### src/rtl/encrypt_process.sv
// ACORN-128 encryption stage: absorbs a 128-bit plaintext block, one state-update
// step per clock over 384 steps (128 data, one padding '1', 255 zero steps).
module encrypt_process (
  input  logic         clk,
  input  logic         rst,
  input  logic         start,
  input  logic [292:0] state_in,
  input  logic [127:0] pt_in,
  output logic         busy,
  output logic         done,
  output logic [127:0] ct_out,
  output logic [292:0] state_out
);

  typedef enum logic {IDLE, RUN} fsm_t;

  fsm_t         st, st_nxt;
  logic [292:0] s, u, s_nxt;
  logic [127:0] p;
  logic [8:0]   cnt;
  logic         last, m, ca, ks, f;

  assign last = (cnt == 9'd383);

  function automatic logic maj(input logic x, input logic y, input logic z);
    return (x & y) ^ (x & z) ^ (y & z);
  endfunction

  function automatic logic ch(input logic x, input logic y, input logic z);
    return (x & y) ^ (~x & z);
  endfunction

  // state register
  always_ff @(posedge clk or posedge rst)
    if (rst) st <= IDLE;
    else     st <= st_nxt;

  // next state
  always_comb begin
    st_nxt = st;
    case (st)
      IDLE: if (start) st_nxt = RUN;
      RUN:  if (last)  st_nxt = IDLE;
      default:         st_nxt = IDLE;
    endcase
  end

  // outputs
  always_comb begin
    busy      = (st == RUN);
    state_out = s;
  end

  // Step inputs: data bits for 0..127, padding '1' at 128, zeros after;
  // ca drops at step 256. cb is zero for the whole stage so its term is dropped.
  always_comb begin
    m  = (cnt < 9'd128) ? p[cnt[6:0]] : (cnt == 9'd128);
    ca = ~cnt[8];
  end

  // One step; each LFSR fold sees the folds above it already applied.
  always_comb begin
    u      = s;
    u[289] = u[289] ^ u[235] ^ u[230];
    u[230] = u[230] ^ u[196] ^ u[193];
    u[193] = u[193] ^ u[160] ^ u[154];
    u[154] = u[154] ^ u[111] ^ u[107];
    u[107] = u[107] ^ u[66]  ^ u[61];
    u[61]  = u[61]  ^ u[23]  ^ u[0];
    ks     = u[12] ^ u[154] ^ maj(u[235], u[61], u[193]) ^ ch(u[230], u[111], u[66]);
    f      = u[0] ^ ~u[107] ^ maj(u[244], u[23], u[160]) ^ (ca & u[196]);
    s_nxt  = {f ^ m, u[292:1]};
  end

  always_ff @(posedge clk or posedge rst)
    if (rst) begin
      s      <= '0;
      p      <= '0;
      cnt    <= '0;
      ct_out <= '0;
      done   <= 1'b0;
    end else begin
      done <= (st == RUN) && last;
      if (st == IDLE && start) begin
        s      <= state_in;
        p      <= pt_in;
        cnt    <= '0;
        ct_out <= '0;
      end else if (st == RUN) begin
        s   <= s_nxt;
        cnt <= last ? 9'd0 : cnt + 9'd1;
        if (cnt[8:7] == 2'b00) ct_out[cnt[6:0]] <= p[cnt[6:0]] ^ ks;
      end
    end

endmodule
### config.mk
export PLATFORM = asap7
export DESIGN_NAME = encrypt_process
export DESIGN_NICKNAME = d
export VERILOG_FILES = /design/src/rtl/encrypt_process.sv
export SDC_FILE = /design/constraint.sdc
export NUM_CORES = 1
export LEC_CHECK = 0
export ABC_CLOCK_PERIOD_IN_PS = 1290
export BUFFER_PORTS_ARGS = -buffer_cell BUFx2_ASAP7_75t_R
export CORE_ASPECT_RATIO = 0.8
export CORE_MARGIN = 1
export CORE_UTILIZATION = 30
export CORNER = BC
export DETAILED_ROUTE_END_ITERATION = 8
export PLACE_DENSITY = 0.63
export SLEW_MARGIN = 0
export SYNTH_ARGS = -nofsm -noshare
export SYNTH_HDL_FRONTEND = slang
export SYNTH_SLANG_ARGS = --single-unit
export TNS_END_PERCENT = 20
### constraint.sdc
# times in ps, capacitances in fF
create_clock -name clk -period 1290 [get_ports clk]
set_input_delay 258 -clock clk [delete_from_list [all_inputs] [get_ports clk]]
set_output_delay 258 -clock clk [all_outputs]
set_load 3 [all_outputs]
### asap7_excerpts/config.mk
# From asap7/config.mk (excerpt)
# The design's config.mk overrides what is set with ?=.
export DONT_USE_CELLS          = *x1p*_ASAP7* *xp*_ASAP7*
export DONT_USE_CELLS          += SDF* ICG*
export IO_PLACER_H             ?= M4
export IO_PLACER_V             ?= M5
export PLACE_DENSITY ?= 0.60
export MIN_ROUTING_LAYER       ?= M2
export MIN_CLK_ROUTING_LAYER   ?= M4
export MAX_ROUTING_LAYER       ?= M7
### asap7_excerpts/tech.lef
# From asap7/lef/asap7_tech_1x_201209.lef (excerpt)
LAYER M2
  TYPE ROUTING ;
  DIRECTION HORIZONTAL ;
  WIDTH 0.018 ;
  PITCH 0.045 0.036 ;
END M2
LAYER M3
  TYPE ROUTING ;
  DIRECTION VERTICAL ;
  PITCH 0.036 ;
  WIDTH 0.018 ;
END M3
LAYER M4
  TYPE ROUTING ;
  DIRECTION HORIZONTAL ;
  PITCH 0.048 ;
  WIDTH 0.024 ;
END M4
LAYER M5
  TYPE ROUTING ;
  DIRECTION VERTICAL ;
  PITCH 0.048 ;
  WIDTH 0.024 ;
END M5
LAYER M6
  TYPE ROUTING ;
  DIRECTION HORIZONTAL ;
  PITCH 0.064 ;
  WIDTH 0.032 ;
END M6
LAYER M7
  TYPE ROUTING ;
  DIRECTION VERTICAL ;
  PITCH 0.064 ;
  WIDTH 0.032 ;
  TYPE ROUTING ;
  DIRECTION VERTICAL ;
END M7
# From asap7/lef/asap7sc7p5t_28_R_1x_220121a.lef (excerpt)
SITE asap7sc7p5t
  CLASS CORE ;
  SIZE 0.054 BY 0.270 ;
END asap7sc7p5t
### asap7_excerpts/setRC.tcl
# From asap7/setRC.tcl (excerpt)
# kohm/um and fF/um, for estimates until the routed wires are extracted.
set_layer_rc -layer M2 -resistance 4.62311E-02 -capacitance 1.84542E-01
set_layer_rc -layer M3 -resistance 3.63251E-02 -capacitance 1.53955E-01
set_layer_rc -layer M4 -resistance 2.03083E-02 -capacitance 1.89434E-01
set_layer_rc -layer M5 -resistance 1.93005E-02 -capacitance 1.71593E-01
set_layer_rc -layer M6 -resistance 1.18619E-02 -capacitance 1.76146E-01
set_layer_rc -layer M7 -resistance 1.25311E-02 -capacitance 1.47030E-01
set_wire_rc -signal -resistance 3.23151E-02 -capacitance 1.73323E-01
set_wire_rc -clock -resistance 5.13971E-02 -capacitance 1.44549E-01
### asap7_excerpts/cells.lib
/* Parts of the Liberty data used for synthesis and timing (excerpt, values as in the source). It
   holds, for a selection of cell families, the type with the most instances after synthesis of run
   1. It also covers part of the worst setup path after synthesis of run 1. Some of that path's arcs
   have their delay table, with only the index points near the path's slews and loads. Of an arc's
   conditions, only those that set its delay on the path are kept. The other tables are samples, cut
   to their first index points. Units and nominal conditions, the same in each file, are given once.
   Everything else is left out. */
/* asap7/lib/NLDM/asap7sc7p5t_INVBUF_RVT_FF_nldm_220122.lib.gz */
library (asap7sc7p5t_INVBUF_RVT_FF_nldm_211120) {
  delay_model : table_lookup;
  capacitive_load_unit (1,ff);
  leakage_power_unit : "1pW";
  time_unit : "1ps";
  voltage_unit : "1V";
  nom_temperature : 0;
  nom_voltage : 0.77;
  operating_conditions (PVT_0P77V_0C) {
    process : 1;
    temperature : 0;
    voltage : 0.77;
  }
  lu_table_template (delay_template_7x7_x1) {
    variable_1 : input_net_transition;
    variable_2 : total_output_net_capacitance;
  }
  cell (BUFx2_ASAP7_75t_R) {
    area : 0.0729;
    pin (Y) {
      direction : output;
      function : "A";
      max_capacitance : 92.16;
      timing () {
        related_pin : "A";
        timing_sense : positive_unate;
        timing_type : combinational;
        cell_rise (delay_template_7x7_x1) {
          index_1 ("5, 10");
          index_2 ("5.76, 11.52, 23.04");
          values ( \
            "19.2469, 27.0069, 42.2618", \
            "20.7855, 28.5441, 43.7948" \
          );
        }
      }
    }
    pin (A) {
      direction : input;
      capacitance : 0.577042;
    }
  }
  cell (INVx1_ASAP7_75t_R) {
    area : 0.04374;
    leakage_power () {
      value : 32.6162;
    }
    pin (Y) {
      direction : output;
      function : "!A";
      max_capacitance : 46.08;
    }
    pin (A) {
      direction : input;
      capacitance : 0.683716;
    }
  }
}
/* asap7/lib/NLDM/asap7sc7p5t_OA_RVT_FF_nldm_211120.lib.gz */
library (asap7sc7p5t_OA_RVT_FF_nldm_211120) {
  lu_table_template (delay_template_7x7_x1) {
    variable_1 : input_net_transition;
    variable_2 : total_output_net_capacitance;
  }
  cell (OA21x2_ASAP7_75t_R) {
    area : 0.10206;
    pin (Y) {
      direction : output;
      function : "(A1 * B) + (A2 * B)";
      max_capacitance : 92.16;
      timing () {
        related_pin : "B";
        timing_sense : positive_unate;
        timing_type : combinational;
        when : "(A1 * !A2)";
        cell_rise (delay_template_7x7_x1) {
          index_1 ("5, 10, 20");
          index_2 ("1.44, 2.88, 5.76");
          values ( \
            "16.2206, 18.7715, 23.1502", \
            "17.1387, 19.688, 24.067", \
            "18.9316, 21.4773, 25.8598" \
          );
        }
      }
    }
    pin (A1) {
      direction : input;
      capacitance : 0.618357;
    }
    pin (A2) {
      direction : input;
      capacitance : 0.64849;
    }
    pin (B) {
      direction : input;
      capacitance : 0.636321;
    }
  }
}
/* asap7/lib/NLDM/asap7sc7p5t_SIMPLE_RVT_FF_nldm_211120.lib.gz */
library (asap7sc7p5t_SIMPLE_RVT_FF_nldm_250407) {
  lu_table_template (delay_template_7x7) {
    variable_1 : input_net_transition;
    variable_2 : total_output_net_capacitance;
  }
  cell (NAND2x1_ASAP7_75t_R) {
    area : 0.08748;
    cell_leakage_power : 73.0228;
    leakage_power () {
      value : 73.0228;
    }
    pin (Y) {
      direction : output;
      function : "(!A) + (!B)";
      max_capacitance : 46.08;
      timing () {
        related_pin : "B";
        timing_sense : negative_unate;
        timing_type : combinational;
        cell_rise (delay_template_7x7) {
          index_1 ("10, 20, 40");
          index_2 ("0.72, 1.44, 2.88");
          values ( \
            "7.80387, 9.91639, 13.8902", \
            "10.0462, 12.84, 17.2648", \
            "13.3297, 16.99, 22.7989" \
          );
        }
        cell_fall (delay_template_7x7) {
          index_1 ("20, 40");
          index_2 ("5.76, 11.52");
          values ( \
            "19.9753, 31.6101", \
            "25.3686, 37.7962" \
          );
        }
      }
    }
    pin (A) {
      direction : input;
      capacitance : 1.07898;
    }
    pin (B) {
      direction : input;
      capacitance : 1.08055;
    }
  }
}
/* asap7/lib/NLDM/asap7sc7p5t_SEQ_RVT_FF_nldm_220123.lib */
library (asap7sc7p5t_SEQ_RVT_FF_nldm_220123) {
  power_lut_template (passive_power_template_7x1) {
    variable_1 : input_transition_time;
  }
  cell (DFFASRHQNx1_ASAP7_75t_R) {
    area : 0.37908;
    leakage_power () {
      value : 190.671;
    }
    pin (QN) {
      direction : output;
      function : "IQN";
      max_capacitance : 46.08;
    }
    pin (CLK) {
      direction : input;
      capacitance : 0.503152;
      internal_power () {
        when : "(!D * !RESETN * !SETN * !QN)";
        rise_power (passive_power_template_7x1) {
          index_1 ("5, 10, 20");
          values ( \
            "0.3345, 0.32966, 0.324972" \
          );
        }
      }
    }
    pin (D) {
      direction : input;
      capacitance : 0.623429;
    }
    pin (RESETN) {
      direction : input;
      capacitance : 0.802909;
    }
    pin (SETN) {
      direction : input;
      capacitance : 1.16446;
    }
    ff (IQN,IQNN) {
      clear : "!SETN";
      clocked_on : "CLK";
      next_state : "!D";
      preset : "!RESETN";
    }
  }
}
## After elaboration in Yosys (flattened, before gate mapping)

Index checks and enable logic that the tools add are counted.

- Register bits after elaboration: 560
- Input bits: 424
- Output and inout port bits: 423
- Word-level logic and storage cells: 74

- Add/subtract/negate cells: 1
- $lt $le $gt $ge: 3
- Equality and inequality tests: 2
- Muxes and demuxes: 17
- Bitwise operators: 38
- Reductions and logical operators: 7

Operators with widths:

| cell | count |
|---|---|
| $mux 293 | 2 |
| $mux 128 | 3 |
| $bwmux 128 | 1 |
| $mux 9 | 3 |
| $xor 1x1->1 | 25 |
| $add 9x1->9 const B | 1 |
| $and 1x1->1 | 9 |
| $eq 9x8->1 const B | 1 |
| $eq 9x9->1 const B | 1 |
| $lt 9x8->1 const B | 1 |
| $lt 7x8->1 const B | 1 |
| $bmux 1 s7 | 1 |
| $demux 1 s7 | 1 |
| $ge 7x1->1 const B | 1 |
| $mux 1 | 5 |
| $not 1->1 | 4 |
| $reduce_bool 2->1 | 2 |
| $logic_and 1x1->1 | 3 |
| $logic_not 2->1 | 1 |
| $pmux 1 s2 | 1 |
| $reduce_and 2->1 | 1 |

## Depth between registers and ports, before layout

Gate-level depths: netlist of run 1.

- Word-level depth: 12
- Mapped depth: 12
- Gate-level depth less buffers: 8

## Worst setup path before layout of run 1

OpenSTA, ideal clock, no wires.

- Kind: input to register
- Start: input start
- End: register p[0]
- Setup time: 14.7 ps
- Data arrival time: 381.4 ps
- Required time: 1275.3 ps
- Slack: 894.0 ps
- Stages on the path: 6
- Path buffers: 3
- Cell sequence: BUFx2 > NAND2x1 > BUFx2 > BUFx2 > NAND2x1 > OA21x2

- Word-level cells in the longest chain between the ends: 1

Ends and longest elaborated chain:

| what | RTL line | RTL |
|---|---|---|
| from (decl) | 6 | `input logic start,` |
| $logic_and 1x1->1 | 84 | `if (st == IDLE && start) begin` |
| to (signal assigned) | 86 | `p <= pt_in;` |
| to (decl) | 19 | `logic [127:0] p;` |

Every way passes these cells.
A chain may end at the register's enable or synchronous reset.

## Worst setup path after layout of run 1

- Start: input start
- End: register s[58], in the netlist state_out[58]

- Word-level cells in the longest chain between the ends: 2
- Elaborated cells between the ends (all ways): 3
- Classes of those cells: mux (1); reduce/logical (2)

Ends and longest elaborated chain:

| what | RTL line | RTL |
|---|---|---|
| $logic_and 1x1->1 * | 84 |  |
| $mux 293 / $reduce_bool 2->1 (equally long branches) | n/a |  |
| to (signal assigned) | 85 | `s <= state_in;` |
| to (signal assigned) | 90 | `s <= s_nxt;` |
| to (decl) | 18 | `logic [292:0] s, u, s_nxt;` |

Every way passes the cells marked *; elsewhere a longest branch is shown, timed or not.

## Cells and area after synthesis of run 1, for the excerpt's cell types

Instances and area:

| library cell | count | area of all instances (sq um) |
|---|---|---|
| DFFASRHQNx1 | 560 | 212.285 |
| INVx1 | 512 | 22.395 |
| NAND2x1 | 397 | 34.730 |
| BUFx2 | 202 | 14.726 |
| OA21x2 | 138 | 14.084 |
| types not in the excerpt (37) | 1285 | 147.535 |
| all cells | 3094 | 445.754 |

## Cell delays on the worst setup path before layout of run 1

OpenSTA, ideal clock, no wires.

- Kind: input to register
- Input arrival: 258.0 ps

Arc by arc:

| library cell | timing arc | transitions | input transition (ps) | fanout | load capacitance (fF) | arc delay (ps) |
|---|---|---|---|---|---|---|
| BUFx2 | A to Y | rise to rise | 0.0 | 10 | 6.87 | 19.2 |
| NAND2x1 | B to Y | rise to fall | 23.2 | 10 | 5.77 | 20.9 |
| BUFx2 | A to Y | fall to fall | 30.7 | 10 | 5.48 | 26.5 |
| BUFx2 | A to Y | fall to fall | 17.2 | 10 | 10.81 | 29.3 |
| NAND2x1 | B to Y | fall to rise | 29.5 | 1 | 0.64 | 11.2 |
| OA21x2 | B to Y | rise to rise | 13.1 | 1 | 0.62 | 16.2 |

- Data arrival time: 381.4 ps
- Required time: 1275.3 ps
- Slack: 894.0 ps

==> results.py, run 1 <==
metrics = {
    "min_path": {
        "hold_path_class": "reg -> reg",
        "min_path_cells": 1,
        "hold_start": "state_out[145]",
        "min_delay_worst_endpoint": "state_out[144]",
    },
    "synth": {
        "syn_inst": 3094,
        "avgSynthCellArea_um2": 0.1441,
        "syn_area_um2": 445.8,
        "ys_types": 42,
        "synthTopCellsByArea": "DFFASRHQNx1 48%, OA211x2 8.2%, NAND2x1 7.8%",
        "ys_seq_area_frac": 0.4762,
        "async_reset_ff_frac": 1.000,
        "synth_warnings": 1,
        "synth_top_cell_by_area": "DFFASRHQNx1",
        "ys.flop_type": "DFFASRHQNx1",
        "synth.top_cell.area_share": 0.4762,
        "synth-seq-cells": 560,
    },
    "setup_path": {
        "cp.arrival_ps": 677,
        "crit_slowest_cell": "OA211x2",
        "worst_r2r_endpoint": "ct_out[43]",
        "r2r_cells": 9,
        "startpoint_type": "primary input",
        "crit_chain": "BUFx8, BUFx3, BUFx6f, OA211x2, AOI21x1",
        "crit_required_ps": 1345,
        "r2r-start": "cnt[0]",
        "criticalPathCategory": "in -> reg",
        "cp-end-kind": "register",
        "slowest_delay_ps": 68,
        "path_max_fanout": 132,
        "r2r_slack_ps": 690,
    },
    "detailed_routing": {
        "m2_length_mm": 5.118,
        "m4RoutedLength_mm": 1.705,
        "viasPerCell": 7.623,
        "drcViolationCount": 0,
        "wl_per_cell_um": 3.225,
        "drt-pass1-iter-count": 4,
        "wirelength_mm": 15.05,
        "antenna_left": 0,
        "m3_length_mm": 6.864,
        "dr_total_vias": 35580,
        "drt_iter0_markers": 1001,
    },
    "floorplanning": {
        "initial_core_util": 0.3020,
        "die_h_um": 36.48,
        "rows": 127,
        "fp.dieArea_mm2": 0.001645,
        "die_w_um": 45.10,
        "core_mm2": 0.001476,
        "ios": 847,
    },
    "power": {
        "power.switching_w": 0.0003221,
        "pwr-share-seq": 0.413,
        "p_sw_frac": 0.2547,
        "leakage_nw": 361.4,
        "internal-power_w": 0.0009421,
        "p_clk_frac": 0.514,
        "combPwrFrac": 0.073,
        "power_density_mw_per_mm2": 2330,
        "irDropWorstVdd_mv": 1.802,
    },
    "sta": {
        "slew_headroom": -0.08787,
        "drv_slew": 42,
        "finClkSkew_ps": 13.55,
        "period_share": 0.4823,
        "tightest_slew_ps": 348.1,
        "finalWorstPathRequiredPeriod_ps": 622.2,
        "setup_violations": 0,
        "hold_violations": 0,
        "tns_ps": 0,
        "fmax_ghz": 1.607,
        "rsz0062_at_grt": "no",
    },
    "placed_design": {
        "port_buffers": 846,
        "place_congestion": 0.6031,
        "hpwl_mm": 11.26,
    },
    "clock_tree": {
        "post_cts_resize_count": 0,
        "clk_pin_slew_worst_paths_ps": 24,
        "cts-root-buf": "BUFx16f",
        "cts_buffers": 31,
        "clock_latency_ps": 81,
        "cts_tree": "done",
        "post-cts-setup-buffers": 0,
        "htree_num_levels": 1,
        "cts_max_path_buffers": 3,
        "cts_sinks": 560,
        "cts-hold-fix-buffers": 0,
    },
    "grt": {
        "grt_overflow": 0,
        "grt_pass1_wl_mm": 20.71,
        "grt_max_degree": 161,
        "grt_pass1_vias": 31060,
        "grt_usage": 0.1042,
    },
    "status": {
        "status": "finished with violations",
        "violations": "max-slew violations",
    },
    "final_layout": {
        "drive_gt1_frac": 0.3914,
        "utilization": 0.3678,
        "fillCellCount": 7116,
        "area_growth_pct": 21.78,
        "num-nets-final": 4748,
        "antenna_cells": 0,
    },
    "flow_run": {
        "maxCapViolCount": 0,
    },
}
==> kinds of logic (layout without fill, tap and decap cells) <==
logic type | after synthesis | count (layout) | synth area share
AOI/OAI and AO/OA | 951 | 951 | 0.2423
and+or+nand+nor | 815 | 815 | 0.1785
buffers and inverters | 746 | 1442 | 0.09544
DFF | 560 | 560 | 0.4762
xor gates and xnor gates | 19 | 19 | 0.006869
adders and majority gates | 2 | 2 | 0.0005888
other | 1 | 560 | 0.00009813
==> worst max path at each step <==
| stage | cells after the start | from | slack (ps) | to |
|---|---|---|---|---|
| after global placement | 6 | start | 700 | p[50] |
| after floorplan | 1 | rst | 494 | busy |
| after CTS | 2 | busy | 691 | busy |
| after detailed placement | 6 | start | 703 | state_out[51] |
| after global routing | 9 | cnt[0] | 687 | ct_out[43] |
| final | 5 | start | 668 | state_out[58] |
==> cell usage after synthesis (2+ instances only) <==
| library cell | number |
|---|---|
| BUFx6f | 6 |
| NOR2x1 | 9 |
| OA222x2 | 2 |
| BUFx2 | 202 |
| OR4x1 | 2 |
| OA31x2 | 3 |
| AO21x2 | 100 |
| NAND2x1 | 397 |
| INVx1 | 512 |
| OA33x2 | 2 |
| BUFx3 | 9 |
| OA22x2 | 4 |
| AND5x1 | 3 |
| OA211x2 | 315 |
| AO32x1 | 3 |
| MAJx2 | 2 |
| AND2x4 | 2 |
| AO31x2 | 3 |
| OR3x1 | 37 |
| DFFASRHQNx1 | 560 |
| OR2x2 | 67 |
| AO22x1 | 3 |
| AND4x1 | 6 |
| AO222x2 | 9 |
| AND3x1 | 81 |
| AO221x1 | 8 |
| NOR3x1 | 108 |
| AO21x1 | 43 |
| XNOR2x2 | 17 |
| AOI21x1 | 296 |
| AND2x2 | 102 |
| INVx4 | 2 |
| OA21x2 | 138 |
| OAI21x1 | 21 |
| BUFx12f | 13 |
==> sequential cells by signal, indices dropped and copies added, names as in the netlist <==
signal / flops
state_out: 293
cnt: 9
busy: 1
done: 1
p: 128
ct_out: 128
==> stage by stage <==
step	instance area, um^2	instances	hold WS, ps	total power [W]	setup WS (ps)
floorplan	470.2	3653	39.11	0.0006044	494.2
global placement	524.4	4609	39.93	0.0006260	699.6
detailed placement	524.4	4609	40.06	0.0006261	702.8
CTS	542.8	4667	30.75	0.001271	691.0
global route	542.8	4667	30.38	0.001295	687.2
finish	542.8	4667	30.53	0.001265	667.8
==> metal layers <==
metal  vias to the layer above  track usage
M4                         867      0.03874
M6                           0            0
M5                           4      0.04847
M7                           -            0
M3                        2624       0.1999
M1                       12050            -
M2                       20030       0.2278
==> layout by cell type (no fill, tap or decap), types with 3 or more instances in the layout <==
cell type	netlist	final
BUFx6f	6	14
AND2x2	102	101
OAI21x1	21	21
OR2x2	67	67
INVx3	0	5
BUFx2	202	848
OA22x2	4	4
OA211x2	315	315
OR3x1	37	37
AO221x1	8	8
AND4x1	6	6
AO32x1	3	3
AO22x1	3	3
NAND2x1	397	396
NOR2x1	9	9
AOI21x1	296	296
BUFx24	0	28
XNOR2x2	17	18
BUFx16f	0	3
TIEHIx1	1	560
INVx1	512	510
OA21x2	138	138
AO21x1	43	43
AO21x2	100	100
BUFx8	0	4
AND5x1	3	3
AND3x1	81	81
INVx4	2	4
NOR3x1	108	108
AO31x2	3	3
DFFASRHQNx1	560	560
OA31x2	3	3
AO222x2	9	9
BUFx12	0	10
BUFx3	9	9
==> worst max-delay path: cells and delay by family <==
family | cells | cell delay (ps)
AO/OA/AOI/OAI | 2 | 79
buffers and inverters | 3 | 161
==> power groups by stage <==
stage	clock network (W)	registers, W	logic [W]
floorplan	0	0.000554	0.0000502
global placement	0	0.000535	0.0000908
detailed placement	0	0.000535	0.0000909
CTS	0.000658	0.000522	0.0000911
global route	0.000677	0.000521	0.0000973
finish	0.000650	0.000522	0.0000927
==> layout make-up <==
class,instances,area (um^2),share of cell area
inverter,515,22.73,0.04187
tie,560,24.49,0.04512
sequential,560,212.3,0.3911
timing repair buffer,869,64.60,0.1190
clock buffer,47,16.29,0.03000
clock inverter,11,2.143,0.003948
multi-input combinational,1787,191.0,0.3519
tap,318,9.273,0.01708
(Power assumes the default switching activity.)
==> run 2, diff against run 1 <==
Settings changed: ABC_CLOCK_PERIOD_IN_PS 1290 to 620, PLACE_DENSITY 0.63 to 0.61.
Clock period 1290 ps to 620 ps, I/O delays scaled along.
==> results.py, run 2 (synthesized netlist as in run 1, its figures left out) <==
metrics = {
    "sta": {
        "drv_slew": 0,
        "tightest_slew_ps": 280.6,
        "hold_violations": 0,
        "finClkSkew_ps": 10.11,
        "fin_ws_ps": 120.9,
        "slew_headroom": 0.1231,
        "period_share": 0.8050,
        "fmax_ghz": 2.004,
        "setup_violations": 0,
        "tns_ps": 0,
        "finalWorstPathRequiredPeriod_ps": 499.1,
        "rsz0062_at_grt": "no",
    },
    "final_layout": {
        "drive_gt1_frac": 0.3946,
        "largest_reg_flops": 293,
        "utilization": 0.3698,
        "final_common_cell": "BUFx2",
        "antenna_cells": 0,
        "area_growth_pct": 22.44,
        "num-nets-final": 4772,
        "mostFrequentLayoutCells": "849 x BUFx2, 560 x DFFASRHQNx1, 560 x TIEHIx1",
    },
    "detailed_routing": {
        "antenna_left": 0,
        "wirelength_mm": 15.29,
        "m2_length_mm": 5.380,
        "m4RoutedLength_mm": 1.636,
        "wl_per_cell_um": 3.261,
        "viasPerCell": 7.660,
        "m3_length_mm": 6.978,
        "dr_total_vias": 35930,
        "drt-pass1-iter-count": 5,
        "drt_iter0_markers": 995,
        "drcViolationCount": 0,
    },
    "placed_design": {
        "hpwl_mm": 11.72,
        "port_buffers": 846,
        "place_congestion": 0.5976,
        "post-place-ws_ps": 160.6,
    },
    "setup_path": {
        "cp_top_family": "buffers and inverters",
        "criticalPathCategory": "reg -> reg",
        "crit_slowest_cell": "XNOR2x2",
        "crit_chain": "BUFx6f, INVx4, AND2x2, AO22x1, OA33x2, OA31x2, OR4x1, XNOR2x2, BUFx3, AO21x2",
        "crit_buf_inv": 3,
        "cp.arrival_ps": 549,
        "cp-end-kind": "register",
        "r2r_cells": 10,
        "path_max_fanout": 70,
        "critical_path_depth": 10,
        "crit_required_ps": 670,
        "r2r_slack_ps": 121,
        "slowest_delay_ps": 59,
        "startpoint_type": "register",
    },
    "floorplanning": {
        "core_mm2": 0.001476,
        "initial_core_util": 0.3020,
        "rows": 127,
        "fp.dieArea_mm2": 0.001645,
        "ios": 847,
        "die_w_um": 45.10,
        "die_h_um": 36.48,
    },
    "clock_tree": {
        "post_cts_resize_count": 0,
        "cts-hold-fix-buffers": 0,
        "cts-root-buf": "BUFx16f",
        "cts_buffers": 34,
        "clock_latency_ps": 72,
        "post-cts-setup-buffers": 0,
        "cts_max_path_buffers": 3,
        "cts_sinks": 560,
        "clk_pin_slew_worst_paths_ps": 20,
        "cts_tree": "done",
        "htree_num_levels": 2,
    },
    "power": {
        "irDropWorstVdd_mv": 3.499,
        "leakage_nw": 365.0,
        "power_density_mw_per_mm2": 4788,
    },
    "grt": {
        "grt_pass1_wl_mm": 20.97,
        "grt_overflow": 0,
        "grt_pass1_vias": 31180,
        "grt_max_degree": 168,
        "grt_usage": 0.1061,
    },
    "flow_run": {
        "maxCapViolCount": 0,
    },
    "status": {
        "status": "complete, no violations",
    },
    "min_path": {
        "min_path_cells": 1,
        "hold_path_class": "reg -> reg",
    },
}
run 2: worst reg2reg max path, delay by kind of cell (launching register included):
| kind | cells | stage delay [ps] |
|---|---|---|
| compound gates | 4 | 115 |
| xor+xnor | 1 | 60 |
| buf+inv | 3 | 162 |
| flops | 1 | 55 |
| simple gates | 2 | 90 |
run 2: area by class of cell:
class                      count  area [um^2]
clock buffer                  44        16.01
clock inverter                16        2.610
fill                        7138        930.0
inverter                     515        22.80
multi-input combinational   1787        191.0
sequential                   560        212.3
tap                          318        9.273
tie                          560        24.49
timing repair buffer         890        67.32
run 2: metal layers:
| metal | up-vias | GRT usage | part of all wire |
|---|---|---|---|
| M2 | 20290 | 0.2383 | 0.35 |
| M1 | 12100 | - | - |
| M6 | 2 | 0.0005962 | 0.00052 |
| M4 | 843 | 0.03541 | 0.11 |
| M3 | 2685 | 0.2033 | 0.46 |
| M5 | 10 | 0.04610 | 0.084 |
| M7 | - | 0 | 0 |
run 2: metrics by stage:
stage,total power (W),std cells,hold slack [ps],instance area [um^2]
5_1_grt,0.002672,4690,34.47,545.8
6_report,0.002613,4690,32.71,545.8
3_5_place_dp,0.001303,4627,40.08,526.2
3_3_place_gp,0.001302,4627,39.91,526.2
4_1_cts,0.002620,4687,33.03,544.8
2_1_floorplan,0.001243,3653,39.11,470.2
run 2: where the power goes:
group          internal [W]  switching, W  total [W]
registers           0.00108             0    0.00108
logic             0.0000690      0.000125   0.000195
clock network      0.000788      0.000546    0.00133
total               0.00194      0.000671    0.00261
run 2: path summary, 6_finish.rpt:
check / from / endpoint
max: cnt[1] / ct_out[34]
min: state_out[42] / state_out[41]
max reg2reg: cnt[1] / ct_out[34]
min reg2reg: state_out[42] / state_out[41]
max in group asynchronous: rst / p[48]
min in group asynchronous: rst / ct_out[90]
==> run 3, diff against run 2 <==
Settings changed: ABC_CLOCK_PERIOD_IN_PS 620 to 520.
Clock period 620 ps to 520 ps, I/O delays scaled along.
==> results.py, run 3 (synthesized netlist as in run 1, its figures left out) <==
metrics = {
    "setup_path": {
        "cp_top_family": "compound AO/OA/AOI/OAI gates",
        "crit_buf_inv": 2,
        "crit_slowest_cell": "DFFASRHQNx1",
        "crit_chain": "INVx4, AND2x2, AO22x1, OA33x2, OA31x2, OR4x1, XNOR2x2, BUFx6f, AO21x2",
        "slowest_delay_ps": 86,
        "startpoint_type": "register",
        "cp-end-kind": "register",
        "r2r_cells": 9,
        "r2r-start": "cnt[1]",
        "criticalPathCategory": "reg -> reg",
        "crit_required_ps": 576,
        "r2r_slack_ps": 51,
        "cp.arrival_ps": 525,
        "worst_r2r_endpoint": "ct_out[45]",
        "path_max_fanout": 48,
    },
    "clock_tree": {
        "cts_buffers": 31,
        "cts_tree": "done",
        "cts-hold-fix-buffers": 0,
        "htree_num_levels": 1,
        "cts_sinks": 560,
        "clock_latency_ps": 81,
        "post-cts-setup-buffers": 0,
        "cts_max_path_buffers": 3,
        "cts-root-buf": "BUFx16f",
        "clk_pin_slew_worst_paths_ps": 14,
        "post_cts_resize_count": 0,
    },
    "detailed_routing": {
        "wl_per_cell_um": 3.275,
        "m2_length_mm": 5.378,
        "antenna_left": 0,
        "drt_iter0_markers": 1071,
        "drcViolationCount": 0,
        "wirelength_mm": 15.36,
        "viasPerCell": 7.669,
        "m4RoutedLength_mm": 1.724,
        "dr_total_vias": 35960,
        "drt-pass1-iter-count": 4,
        "m3_length_mm": 7.022,
    },
    "final_layout": {
        "final_area_um2": 544.0,
        "fin_cells": 4689,
        "area_growth_pct": 22.05,
        "num-nets-final": 4770,
        "antenna_cells": 0,
        "largest_reg_flops": 293,
        "final_common_cell": "BUFx2",
        "drive_gt1_frac": 0.3944,
        "utilization": 0.3686,
        "mostFrequentLayoutCells": "852 x BUFx2, 560 x DFFASRHQNx1, 560 x TIEHIx1",
    },
    "status": {
        "status": "finished with violations",
        "violations": "max-slew violations",
    },
    "min_path": {
        "hold_path_class": "reg -> reg",
        "min_delay_worst_endpoint": "state_out[277]",
        "min_path_cells": 1,
        "hold_start": "state_out[278]",
    },
    "floorplanning": {
        "initial_core_util": 0.3020,
        "rows": 127,
        "die_w_um": 45.10,
        "ios": 847,
        "fp.dieArea_mm2": 0.001645,
        "core_mm2": 0.001476,
        "die_h_um": 36.48,
    },
    "placed_design": {
        "place_area_um2": 526.5,
        "hpwl_mm": 11.81,
        "port_buffers": 846,
        "dp_cells": 4630,
        "place_congestion": 0.5997,
    },
    "sta": {
        "drv_slew": 9,
        "finClkSkew_ps": 16.01,
        "rsz0062_at_grt": "no",
        "whs_ps": 33.27,
        "slew_headroom": -0.007586,
        "setup_violations": 0,
        "hold_violations": 0,
        "tns_ps": 0,
        "fmax_ghz": 2.134,
        "finalWorstPathRequiredPeriod_ps": 468.6,
        "tightest_slew_ps": 322.4,
        "period_share": 0.9012,
    },
    "flow_run": {
        "maxCapViolCount": 0,
    },
    "grt": {
        "grt_overflow": 0,
        "grt_pass1_vias": 31150,
        "grt_pass1_wl_mm": 21.14,
        "grt_usage": 0.1064,
        "grt_max_degree": 116,
    },
    "power": {
        "power_density_mw_per_mm2": 5564,
        "leakage_nw": 363.3,
        "irDropWorstVdd_mv": 5.487,
    },
}
run 3: layout make-up:
type	count	area, um^2
Multi-Input combinational cell	1787	191.0
Sequential cell	560	212.3
Fill cell	7249	931.7
Clock buffer	42	14.48
Tie cell	560	24.49
Timing Repair Buffer	891	67.00
Inverter	515	22.80
Tap cell	318	9.273
Clock inverter	16	2.697
run 3: worst reg2reg max path, stage by stage, from the launching register on:
cell and delay (ps):
DFFASRHQNx1 86, INVx4 42, AND2x2 64, AO22x1 38, OA33x2 29, OA31x2 17
OR4x1 35, XNOR2x2 51, BUFx6f 48, AO21x2 35
run 3: per-stage QoR:
step	setup slack [ps]	power (W)
finish	51.35	0.003027
floorplan	60.93	0.001482
detailed placement	90.44	0.001552
global route	51.95	0.003101
CTS	70.79	0.003045
global placement	90.32	0.001552
run 3: where the power goes:
| part | internal (W) | switching (W) |
|---|---|---|
| sequential | 0.00129 | 0 |
| combinational | 0.0000810 | 0.000149 |
| clock | 0.000862 | 0.000642 |
run 3: metal layers:
layer | track usage | share of wire
M4 | 0.04319 | 0.11
M3 | 0.2046 | 0.46
M6 | 0.0006334 | 0.00072
M5 | 0.04145 | 0.079
M2 | 0.2355 | 0.35
M7 | 0 | 0.000065
run 3: worst max path at each step:
stage               depth (start not counted)  slack, ps  startpoint          to
finish                                      9         51      cnt[1]  ct_out[45]
global route                                9         52      cnt[1]  ct_out[35]
CTS                                         9         71      cnt[1]  ct_out[43]
detailed placement                          9         90      cnt[1]  ct_out[43]
global placement                            9         90      cnt[1]  ct_out[43]
floorplan                                   1         61         rst        busy
